[config.mk]
export PLATFORM = ihp-sg13g2
export DESIGN_NAME = lfsr_seq_ctrl
export DESIGN_NICKNAME = d
export VERILOG_FILES = /design/src/rtl/lfsr_pkg.sv /design/src/rtl/lfsr_step.sv /design/src/rtl/lfsr_seq_ctrl.sv
export SDC_FILE = /design/constraint.sdc
export NUM_CORES = 1
export LEC_CHECK = 0
export BUFFER_PORTS_ARGS = -buffer_cell sg13g2_buf_4
export CORE_MARGIN = 20
export CORE_UTILIZATION = 38
export CTS_CLUSTER_DIAMETER = 50
export DETAILED_ROUTE_END_ITERATION = 10
export PLACE_DENSITY_LB_ADDON = 0.1
export SYNTH_ARGS = -nofsm -noshare
export SYNTH_HDL_FRONTEND = slang
export SYNTH_SLANG_ARGS = --single-unit
[constraint.sdc]
create_clock -name clk -period 1.2 [get_ports clk]
set_input_delay 0.24 -clock clk [delete_from_list [all_inputs] [get_ports clk]]
set_output_delay 0.24 -clock clk [all_outputs]
set_load 0.02 [all_outputs]
[src/rtl/lfsr_pkg.sv]
// Shared definitions for the 8-bit Galois LFSR datapath and its sequencer.
//   LFSR_W        : LFSR register width
//   LFSR_TAP_MASK : feedback mask applied when the bit shifted out is 1
//   state_e       : sequencer states (idle, stepping, result held)
package lfsr_pkg;

  localparam int unsigned        LFSR_W        = 8;
  localparam logic [LFSR_W-1:0]  LFSR_TAP_MASK = 8'h1D;

  typedef enum logic [1:0] {
    StIdle = 2'd0,
    StRun  = 2'd1,
    StDone = 2'd2
  } state_e;

endpackage

[src/rtl/lfsr_step.sv]
// Combinational next-state function of the 8-bit Galois LFSR.
// Shifts left by one and folds the outgoing MSB back through the tap mask.
// Ports:
//   cur_i : current LFSR value
//   nxt_o : LFSR value after one advance
module lfsr_step
  import lfsr_pkg::*;
(
  input  logic [LFSR_W-1:0] cur_i,
  output logic [LFSR_W-1:0] nxt_o
);

  always_comb begin
    nxt_o = {cur_i[LFSR_W-2:0], 1'b0};
    if (cur_i[LFSR_W-1]) begin
      nxt_o = nxt_o ^ LFSR_TAP_MASK;
    end
  end

endmodule

[src/rtl/lfsr_seq_ctrl.sv]
// Request/response sequencer for one 8-bit Galois LFSR. A request loads a seed
// and a step count; the LFSR is advanced that many times and the final value
// is offered on the response channel until the requester takes it.
// Ports:
//   clk, res               : clock, asynchronous active-high reset
//   req_valid/req_ready    : request handshake
//   req_seed, req_steps    : seed and advance count, sampled on accept only
//   rsp_valid/rsp_ready    : response handshake
//   rsp_data               : LFSR register (final result while rsp_valid)
//   busy                   : controller is not idle
// Build option: define LFSR_ZERO_GUARD_EN to replace a zero seed with 8'h01 so
// the all-zero lock state can never be entered.
module lfsr_seq_ctrl
  import lfsr_pkg::*;
#(
  parameter int unsigned STEP_W = 8
) (
  input  logic              clk,
  input  logic              res,
  input  logic              req_valid,
  output logic              req_ready,
  input  logic [LFSR_W-1:0] req_seed,
  input  logic [STEP_W-1:0] req_steps,
  output logic              rsp_valid,
  input  logic              rsp_ready,
  output logic [LFSR_W-1:0] rsp_data,
  output logic              busy
);

  state_e              state_q;
  logic [LFSR_W-1:0]   lfsr_q;
  logic [STEP_W-1:0]   cnt_q;
  logic [LFSR_W-1:0]   lfsr_nxt;
  logic [LFSR_W-1:0]   seed_eff;

  lfsr_step u_lfsr_step (
    .cur_i (lfsr_q),
    .nxt_o (lfsr_nxt)
  );

`ifdef LFSR_ZERO_GUARD_EN
  always_comb begin
    seed_eff = req_seed;
    if (req_seed == '0) begin
      seed_eff = LFSR_W'(1);
    end
  end
`else
  always_comb begin
    seed_eff = req_seed;
  end
`endif

  // Handshake outputs decode the state register only; no input-to-output path.
  assign req_ready = (state_q == StIdle);
  assign rsp_valid = (state_q == StDone);
  assign busy      = (state_q != StIdle);
  assign rsp_data  = lfsr_q;

  always_ff @(posedge clk or posedge res) begin
    if (res) begin
      state_q <= StIdle;
      lfsr_q  <= '0;
      cnt_q   <= '0;
    end else begin
      unique case (state_q)
        StIdle: begin
          if (req_valid) begin
            lfsr_q  <= seed_eff;
            cnt_q   <= req_steps;
            state_q <= (req_steps == '0) ? StDone : StRun;
          end
        end
        StRun: begin
          lfsr_q <= lfsr_nxt;
          cnt_q  <= cnt_q - STEP_W'(1);
          // cnt_q is never zero here, so it cannot wrap.
          if (cnt_q == STEP_W'(1)) begin
            state_q <= StDone;
          end
        end
        StDone: begin
          if (rsp_ready) begin
            state_q <= StIdle;
          end
        end
        default: begin
          state_q <= StIdle;
        end
      endcase
    end
  end

endmodule

==> results.cfg, run 1 <==
[global_route]
grt_start_max_net_pins = 9
grt-ovfl-total = 0
antenna_found_initial = 0
grtUsageTotal = 0.05243
first_global_vias = 1137
grt_first_pass_wirelength_um = 7099

[sta]
finalHoldViolCount = 0
final_critical_path_setup_slack_ps = 91.28
grt_setup_unrepaired = false
achievable-frequency_mhz = 901.9
fin_worst_skew_ps = 5.319
timing_max_transition_violations_final = 0
tightest_slew_ps = 287.8
fin_tns_setup_ps = 0
pins_over_their_fanout_limit = 0
setup_violations = 0
finalCriticalPeriod_ps = 1109
min_period_over_period = 0.9239
timing.slew.headroom = 0.8852

[cts]
cts_sinks = 18
tritoncts_clock_tree = built
clock_latency_reported_for_the_late_side_of_the_worst_skew_pair_ps = 190
cts_root_buffer = sg13g2_buf_4
clk_pin_slew_ps = 40
cts_htree_levels = 2
buffer_depth_of_the_longest_clock_path = 2
cts_made_buffers = 5

[power_and_ir_drop]
peakVddDrop_v = 0.01026
leakage_nw = 162.9
p_total_mw = 2.944
power.density_cell_area_nw_per_um2 = 1167

[routing]
detail_route.wirelength_um = 4406
drt_first_iter_violations = 86
drt_pass1_iterations = 4
remaining_drc_errors = 0
via_per_inst = 6.272
dr_total_vias = 1085
metal2_length_um = 2390
metal3_wl_post_dr_um = 1885
drt.antenna.violating_nets = 0
wl_cell_um = 25.47
routed-wl-metal4_um = 130

[yosys]
synth_largest_area_cell = sg13g2_dfrbpq_1
synthDistinctLibCells = 27
mapped_cell_area_um2 = 1981
synthCells = 131
synth_top_cells_by_area = sg13g2_dfrbpq_1, sg13g2_o21ai_1, sg13g2_a22oi_1, sg13g2_nor2_1, sg13g2_nor2b_1
synthesis.nets = 151
post_syn_area_per_cell_um2 = 15.12
number_of_flip_flops_and_latches_in_the_synthesized_netlist = 18
postSynth.topFlopCell = sg13g2_dfrbpq_1
synth_warnings = 1
synth_top_area_frac = 0.4452
synth_seq_area_share = 0.4452

[placed_design]
io_buffers = 30
place_congestion = 0.5042
detailedPlacementHpwl_um = 3498
dp_worst_setup_slack_ps = 192.9

[setup_path]
critical_path.endpoint_type = output port
cp.arrival_ps = 870
worst_path_maximum_fanout = 7
critPathKind = reg -> out
start_kind = flop
crit_required_ps = 960

[floorplan]
die-height_um = 112.2
die-area_um2 = 12590
num_io_pins = 31
placementRows = 18
tap_cells = 0
start_util = 0.4044
width_of_the_chip_um = 112.2
placeableCoreArea_um2 = 4899

[finish]
seq_area_um2 = 881.8
nNetsFinal = 193
number_of_antenna_repair_diodes = 0
drive_above_1_share = 0.2486
area_delta_synth_final_pct = 27.29
fillCellCount = 296
multi_input_area_um2 = 970.7

[min_path]
holdCritPathClass = in -> reg

[flow_run]
cap_violations = 0

[run_status]
run_status = complete, no violations
[routing by layer]
metal   vias up  global-route usage  share of wire
Metal1      564                   -              -
Metal2      495              0.1373           0.54
Metal3       26             0.07851           0.43
Metal4        0            0.001945          0.030
Metal5        -                   0              0
[metrics by stage]
stage	std cells	hold WS [ps]	instance area, µm²	util
finish	173	235.4	2522	0.5148
global route	173	233.5	2522	0.5148
detailed placement	166	294.4	2437	0.4974
floorplan	131	302.9	1981	-
global placement	166	291.4	2437	0.4974
CTS	173	231.2	2520	0.5144
[worst max-delay path: stages (launching register included)]
cell	delay, ps
sg13g2_dfrbpq_1	230
sg13g2_buf_2	140
sg13g2_nor2_1	150
sg13g2_buf_4	160
[cell usage in the layout, fill, tap and decap left out]
master	synthesis	layout
sg13g2_nor2b_1	8	8
sg13g2_nand2_1	9	9
sg13g2_a21oi_1	4	4
sg13g2_dfrbpq_1	18	18
sg13g2_nand2b_1	2	2
sg13g2_buf_1	4	9
sg13g2_nor3_1	1	1
sg13g2_xor2_1	3	3
sg13g2_nand3_1	2	2
sg13g2_nand4_1	1	1
sg13g2_nor3_2	1	1
sg13g2_and3_1	1	1
sg13g2_nor2b_2	1	1
sg13g2_a21o_1	4	4
sg13g2_or2_2	1	1
sg13g2_o21ai_1	18	18
sg13g2_inv_1	9	11
sg13g2_or4_1	1	1
sg13g2_nor4_2	1	1
sg13g2_nor4_1	2	2
sg13g2_buf_4	0	35
sg13g2_mux2_1	2	2
sg13g2_a22oi_1	15	15
sg13g2_buf_2	3	4
sg13g2_and2_1	3	3
sg13g2_nor2_1	12	12
sg13g2_a221oi_1	4	4
[area by class of cell]
cell class,instances,area share
flip-flops and latches,18,0.3496
clock buffers,5,0.02878
multi-input cells,96,0.3849
clock inverters,2,0.004317
inverters,9,0.01942
repair buffers,43,0.2129
[where the power goes]
group          internal, mW  switching, mW
registers              1.23          0.218
logic                 0.567          0.629
clock network         0.158          0.146
[kinds of logic (layout without fill, tap and decap cells)]
family	Yosys count	after routing	share of synthesized area
multiplexers	2	2	0.01832
buffers and inverters	17	59	0.06504
XOR/XNOR	3	3	0.02198
flip-flops	18	18	0.4452
AND/OR/NAND/NOR	46	46	0.2116
AO/OA/AOI/OAI	45	45	0.2379
[synthesized netlist by cell type, types with 4 or more instances]
cell	n
sg13g2_o21ai_1	18
sg13g2_dfrbpq_1	18
sg13g2_a221oi_1	4
sg13g2_a21o_1	4
sg13g2_a22oi_1	15
sg13g2_inv_1	9
sg13g2_nor2b_1	8
sg13g2_buf_1	4
sg13g2_nor2_1	12
sg13g2_nand2_1	9
sg13g2_a21oi_1	4
[registers in the layout (all words and copies together) (netlist names)]
register,flops
cnt_q,8
rsp_data,8
state_q,2
[timing repair]
item                       CTS  global route
setup endpoints to repair    0             3
setup buffers                0             0
hold buffers                 0             0
resized for setup            0             1
[final timing paths]
| check | startpoint | to | slack, ps | depth (start not counted) |
|---|---|---|---|---|
| worst max-delay path | state_q[1]$_DFFE_PP0P_ | req_ready | 90 | 3 |
| worst min-delay path | req_steps[6] | cnt_q[6]$_DFFE_PP0P_ | 240 | 3 |
| worst max register to register | cnt_q[3]$_DFFE_PP0P_ | state_q[1]$_DFFE_PP0P_ | 180 | 4 |
| worst min register to register | rsp_data[5]$_DFFE_PP0P_ | rsp_data[5]$_DFFE_PP0P_ | 300 | 2 |
| max in group asynchronous | res | cnt_q[7]$_DFFE_PP0P_ | 580 | 3 |
| min in group asynchronous | res | rsp_data[5]$_DFFE_PP0P_ | 410 | 2 |
No activity file was read; power rests on OpenSTA's default activity.
==> run 2, diff against run 1 <==
--- a/config.mk
+++ b/config.mk
@@ -6,11 +6,12 @@
 export NUM_CORES = 1
 export LEC_CHECK = 0
 export BUFFER_PORTS_ARGS = -buffer_cell sg13g2_buf_4
-export CORE_MARGIN = 20
-export CORE_UTILIZATION = 38
+export CORE_AREA = 20 20 83 86
 export CTS_CLUSTER_DIAMETER = 50
 export DETAILED_ROUTE_END_ITERATION = 10
+export DIE_AREA = 0 0 103 106
 export PLACE_DENSITY_LB_ADDON = 0.1
+export SETUP_SLACK_MARGIN = 0.3
 export SYNTH_ARGS = -nofsm -noshare
 export SYNTH_HDL_FRONTEND = slang
 export SYNTH_SLANG_ARGS = --single-unit
==> constraint.sdc (replaced) <==
create_clock -name clk -period 1.1 [get_ports clk]
set_input_delay 0.22 -clock clk [delete_from_list [all_inputs] [get_ports clk]]
set_output_delay 0.22 -clock clk [all_outputs]
set_load 0.02 [all_outputs]
==> run 2 against run 1 <==
  * Cell count is 17% higher
  * First-iteration DRC count decreased by 14%
  * Sequential power increased by 12%
  * Clock skew grew 5.5 ps
  * Via count rose by 14%
  * Worst setup slack improved by 82 ps
  * Worst hold slack worse by 21 ps
  * Largest cell class unchanged
==> results.cfg, run 2 (synthesis results as in run 1) <==
[setup_path]
worst_path_maximum_fanout = 4
reg2reg_setup_slack_ps = 170
critical_path_slowest_stage_cell = sg13g2_dfrbpq_2
start_kind = flop
slowest_stage_delay_cp_ps = 210
cp.arrival_ps = 1000
critical_path.endpoint_type = flop
critical_path.cell_chain = nor4_2 -> nand4_1 -> o21ai_1 -> and2_1
crit_required_ps = 1180
critPathBufInv = 0
rr_worst_depth = 4
critPathKind = reg -> reg
rr_startpoint = cnt_q[4]$_DFFE_PP0P_
timing.critical_path.max_delay_family = simple AND/OR/NAND/NOR gates
regToRegEndpoint = state_q[1]$_DFFE_PP0P_

[routing]
detail_route.wirelength_um = 5158
drt_first_iter_violations = 74
drt_pass1_iterations = 4
via_per_inst = 6.134
remaining_drc_errors = 0
drt.antenna.violating_nets = 0
wl_cell_um = 25.53
dr_total_vias = 1239

[floorplan]
width_of_the_chip_um = 103
placeableCoreArea_um2 = 3774
tap_cells = 0
die-height_um = 106
die-area_um2 = 10920
placementRows = 16
num_io_pins = 31
start_util = 0.5250

[sta]
finalCriticalPeriod_ps = 926.5
fin_worst_skew_ps = 10.85
achievable-frequency_mhz = 1079
grt_setup_unrepaired = true
pins_over_their_fanout_limit = 0
tightest_slew_ps = 306.9
timing.slew.headroom = 0.8776
setup_violations = 0
min_period_over_period = 0.8423
finalHoldViolCount = 0
holdWs_ps = 214.0
fin_tns_setup_ps = 0
timing_max_transition_violations_final = 0

[finish]
finish.cell_count_without_fillers = 202
number_of_antenna_repair_diodes = 0
mostFrequentLayoutCells = sg13g2_buf_4, sg13g2_buf_1, sg13g2_o21ai_1, sg13g2_a22oi_1, sg13g2_buf_2
post-route-cell-area_um2 = 2934
drive_above_1_share = 0.4257
nNetsFinal = 222
leading_cell_type_in_the_layout_fill_and_taps_excluded = sg13g2_buf_4
area_delta_synth_final_pct = 48.08

[cts]
cts_sinks = 18
cts_root_buffer = sg13g2_buf_2
clock_latency_reported_for_the_late_side_of_the_worst_skew_pair_ps = 200
cts_made_buffers = 5
buffer_depth_of_the_longest_clock_path = 2
clk_pin_slew_ps = 60
tritoncts_clock_tree = built
cts_htree_levels = 2

[power_and_ir_drop]
leakage_nw = 80.61
peakVddDrop_v = 0.01174
power.density_cell_area_nw_per_um2 = 1283
p_total_mw = 3.765

[placed_design]
place_congestion = 0.4998
detailed_place.area_um2 = 2460
io_buffers = 30
place_inst = 167
detailedPlacementHpwl_um = 3535

[global_route]
first_global_vias = 1203
antenna_found_initial = 0
grt-ovfl-total = 0
grt_first_pass_wirelength_um = 7545
grt_start_max_net_pins = 9
grtUsageTotal = 0.06473

[min_path]
holdCritPathClass = in -> reg
hold-path-endpoint = cnt_q[4]$_DFFE_PP0P_
min_path_cells = 3
worst_hold_startpoint = req_steps[4]

[flow_run]
cap_violations = 0

[run_status]
run_status = complete, no violations
## run 2: area by class of cell
class	instances	area, µm²
Clock buffer	5	45.36
Timing Repair Buffer	72	885.4
Sequential cell	18	903.6
Multi-Input combinational cell	96	1031
Fill cell	152	840.1
Inverter	9	58.06
Clock inverter	2	10.89
## run 2: worst max-delay path by stage
stage | start | to | cells past startpoint
2_1_floorplan | cnt_q[0]$_DFFE_PP0P_ | cnt_q[6]$_DFFE_PP0P_ | 5
3_3_place_gp | cnt_q[1]$_DFFE_PP0P_ | cnt_q[6]$_DFFE_PP0P_ | 4
3_5_place_dp | req_steps[6] | state_q[1]$_DFFE_PP0P_ | 5
4_1_cts | cnt_q[6]$_DFFE_PP0P_ | cnt_q[7]$_DFFE_PP0P_ | 5
5_1_grt | cnt_q[4]$_DFFE_PP0P_ | state_q[1]$_DFFE_PP0P_ | 4
6_report | cnt_q[4]$_DFFE_PP0P_ | state_q[1]$_DFFE_PP0P_ | 4
## run 2: power by group
| group | switching (mW) | internal (mW) | total, mW |
|---|---|---|---|
| Sequential | 0.237 | 1.37 | 1.61 |
| Combinational | 0.895 | 1.01 | 1.90 |
| Clock | 0.157 | 0.0961 | 0.253 |
| Total | 1.29 | 2.48 | 3.76 |
## run 2: routing by layer
metal	vias up	GRT usage	wire, µm
Metal1	620	-	-
Metal2	566	0.1683	2683
Metal3	53	0.1001	2223
Metal4	0	0.0009195	252
Metal5	-	0	0
## run 2: tightest hold or removal path, delay by kind of cell
| kind | cells | cell delay [ps] |
|---|---|---|
| compound gates | 1 | 40 |
| buf+inv | 1 | 60 |
| simple gates | 1 | 60 |
## run 2: stage by stage
step	setup WS, ps	utilization
after floorplan	205.9	-
after global placement	161.7	0.6519
after detailed placement	79.41	0.6519
after CTS	198.6	0.7288
after global routing	118.4	0.7774
final	173.5	0.7774
## run 2: repair_timing
action,CTS,global route
setup endpoints to repair,22,26
setup buffers,20,8
hold buffers,0,0
pin swaps,10,17
resized for setup,24,28
==> run 3, diff against run 2 <==
--- a/config.mk
+++ b/config.mk
@@ -6,10 +6,10 @@
 export NUM_CORES = 1
 export LEC_CHECK = 0
 export BUFFER_PORTS_ARGS = -buffer_cell sg13g2_buf_4
-export CORE_AREA = 20 20 83 86
+export CORE_MARGIN = 20
+export CORE_UTILIZATION = 48
 export CTS_CLUSTER_DIAMETER = 50
 export DETAILED_ROUTE_END_ITERATION = 10
-export DIE_AREA = 0 0 103 106
 export PLACE_DENSITY_LB_ADDON = 0.1
 export SETUP_SLACK_MARGIN = 0.3
 export SYNTH_ARGS = -nofsm -noshare
==> constraint.sdc (replaced) <==
create_clock -name clk -period 0.8 [get_ports clk]
set_input_delay 0.16 -clock clk [delete_from_list [all_inputs] [get_ports clk]]
set_output_delay 0.16 -clock clk [all_outputs]
set_load 0.02 [all_outputs]
==> run 3 against run 2 <==
  * The run now ends with negative setup slack unresolved
  * Worst setup slack worse by 370 ps
  * Highest routed layer unchanged
  * Combinational power increased by 78%
  * Non-clock buffer count up 29
  * Critical path type unchanged
  * Largest power group unchanged
  * Power increased by 58%
  * Global-route usage rose by 0.61 points
  * Cell count increased by 15%
  * Clock skew fell by 6.8 ps
==> results.cfg, run 3 (synthesis results as in run 1) <==
[cts]
cts_htree_levels = 2
buffer_depth_of_the_longest_clock_path = 2
clk_pin_slew_ps = 60
cts_root_buffer = sg13g2_buf_2
tritoncts_clock_tree = built
hold_buffers = 0
cts_made_buffers = 5
clock_latency_reported_for_the_late_side_of_the_worst_skew_pair_ps = 190
cts_sinks = 18

[power_and_ir_drop]
p_int_mw = 3.930
power_frac_clock = 0.061
leakage_nw = 76.33
comb_power_share = 0.570
power.density_cell_area_nw_per_um2 = 1790
sequentialPowerShare = 0.369
peakVddDrop_v = 0.02072
switching_share = 0.3375
switching_power_mw = 2.002
p_total_mw = 5.932

[placed_design]
place_inst = 192
place_congestion = 0.5268
detailedPlacementHpwl_um = 3766
io_buffers = 30
dp_worst_setup_slack_ps = -148.8

[floorplan]
die-height_um = 104.2
width_of_the_chip_um = 104.2
start_util = 0.5132
placeableCoreArea_um2 = 3861
placementRows = 16
num_io_pins = 31
die-area_um2 = 10870
tap_cells = 0

[setup_path]
critical_path.endpoint_type = flop
crit_path_frequent_cell = sg13g2_buf_1
crit_required_ps = 860
critical_path_slowest_stage_cell = sg13g2_dfrbpq_2
critPathKind = reg -> reg
start_kind = flop
critical_path.cell_chain = nor4_2 -> buf_1 -> buf_1 -> buf_1 -> a21o_1 -> a221oi_1
slowest_stage_delay_cp_ps = 200
timing.critical_path.max_delay_family = buffers and inverters
cp.arrival_ps = 1060
critPathBufInv = 3
worst_path_maximum_fanout = 3

[sta]
timing.slew.headroom = 0.9215
tightest_slew_ps = 196.8
fin_tns_setup_ps = -1616
finalCriticalPeriod_ps = 995.3
min_period_over_period = 1.244
timing_max_transition_violations_final = 0
final_critical_path_setup_slack_ps = -195.3
achievable-frequency_mhz = 1005
fin_worst_skew_ps = 4.055
setup_violations = 21
grt_setup_unrepaired = true
finalHoldViolCount = 0
pins_over_their_fanout_limit = 0

[routing]
dr_total_vias = 1416
drt.antenna.violating_nets = 0
via_per_inst = 6.103
remaining_drc_errors = 0
drt_first_iter_violations = 147
detail_route.wirelength_um = 6083
drt_pass1_iterations = 4
wl_cell_um = 26.22

[finish]
final_core_utilization = 0.8581
nNetsFinal = 251
finish.cell_count_without_fillers = 232
drive_above_1_share = 0.4181
mostFrequentLayoutCells = sg13g2_buf_1, sg13g2_buf_4, sg13g2_buf_8, sg13g2_o21ai_1, sg13g2_dfrbpq_2
leading_cell_type_in_the_layout_fill_and_taps_excluded = sg13g2_buf_1
number_of_antenna_repair_diodes = 0
area_delta_synth_final_pct = 67.22

[global_route]
grt_first_pass_wirelength_um = 8481
antenna_found_initial = 0
grt-ovfl-total = 0
grtUsageTotal = 0.07082
first_global_vias = 1336
grt_start_max_net_pins = 9

[run_status]
violations = negative setup slack
run_status = finished with violations

[min_path]
holdCritPathClass = in -> async

[flow_run]
cap_violations = 0
==> run 3: changes by cell type in the layout (fill, tap and decap cells not counted), sizes merged <==
cell	delta
buf	+30
==> run 3: cell type report <==
cell class                 count  area [µm²]
clock buffer                   6       52.62
inverter                       9       58.06
clock inverter                 2       10.89
timing repair buffer         101        1252
fill                         108       547.9
multi-input combinational     96        1029
sequential                    18       910.8
==> run 3: path summary, 6_finish.rpt <==
| path | from | to | slack (ps) | cells after the start |
|---|---|---|---|---|
| worst min-delay path | res | cnt_q[1]$_DFFE_PP0P_ | 180 | 2 |
| worst min register to register | rsp_data[2]$_DFFE_PP0P_ | rsp_data[2]$_DFFE_PP0P_ | 320 | 2 |
| worst max register to register | cnt_q[6]$_DFFE_PP0P_ | cnt_q[7]$_DFFE_PP0P_ | -200 | 6 |
| worst max-delay path | cnt_q[6]$_DFFE_PP0P_ | cnt_q[7]$_DFFE_PP0P_ | -200 | 6 |
| min in group clk | req_steps[6] | cnt_q[6]$_DFFE_PP0P_ | 180 | 3 |
| max in group asynchronous | res | cnt_q[5]$_DFFE_PP0P_ | 420 | 3 |
==> run 3: metal layers <==
layer / routed length [µm] / global-route usage / up-vias
Metal1: - / - / 684
Metal2: 3182 / 0.1826 / 657
Metal3: 2466 / 0.1103 / 75
Metal4: 434 / 0 / 0
Metal5: 0 / 0 / -
==> run 3: power by group through the flow <==
stage	Sequential (mW)	Clock (mW)	Combinational (mW)
6_report	2.19	0.360	3.38
2_1_floorplan	2.21	0	1.38
3_3_place_gp	2.12	0	2.22
4_1_cts	2.16	0.354	2.94
3_5_place_dp	2.14	0	2.29
5_1_grt	2.21	0.397	3.62
==> run 3: metrics by stage <==
stage | cell area (µm²) | hold slack (ps)
after floorplan | 2107 | 278.9
after global placement | 2734 | 290.2
after detailed placement | 2734 | 300.9
after CTS | 3153 | 172.9
after global routing | 3313 | 158.5
final | 3313 | 176.1
==> run 3: repair_timing <==
item | in CTS | in global routing
pin swaps | 12 | 10
setup buffers | 21 | 11
endpoints found under the setup margin | 29 | 29
gates resized for setup | 38 | 12
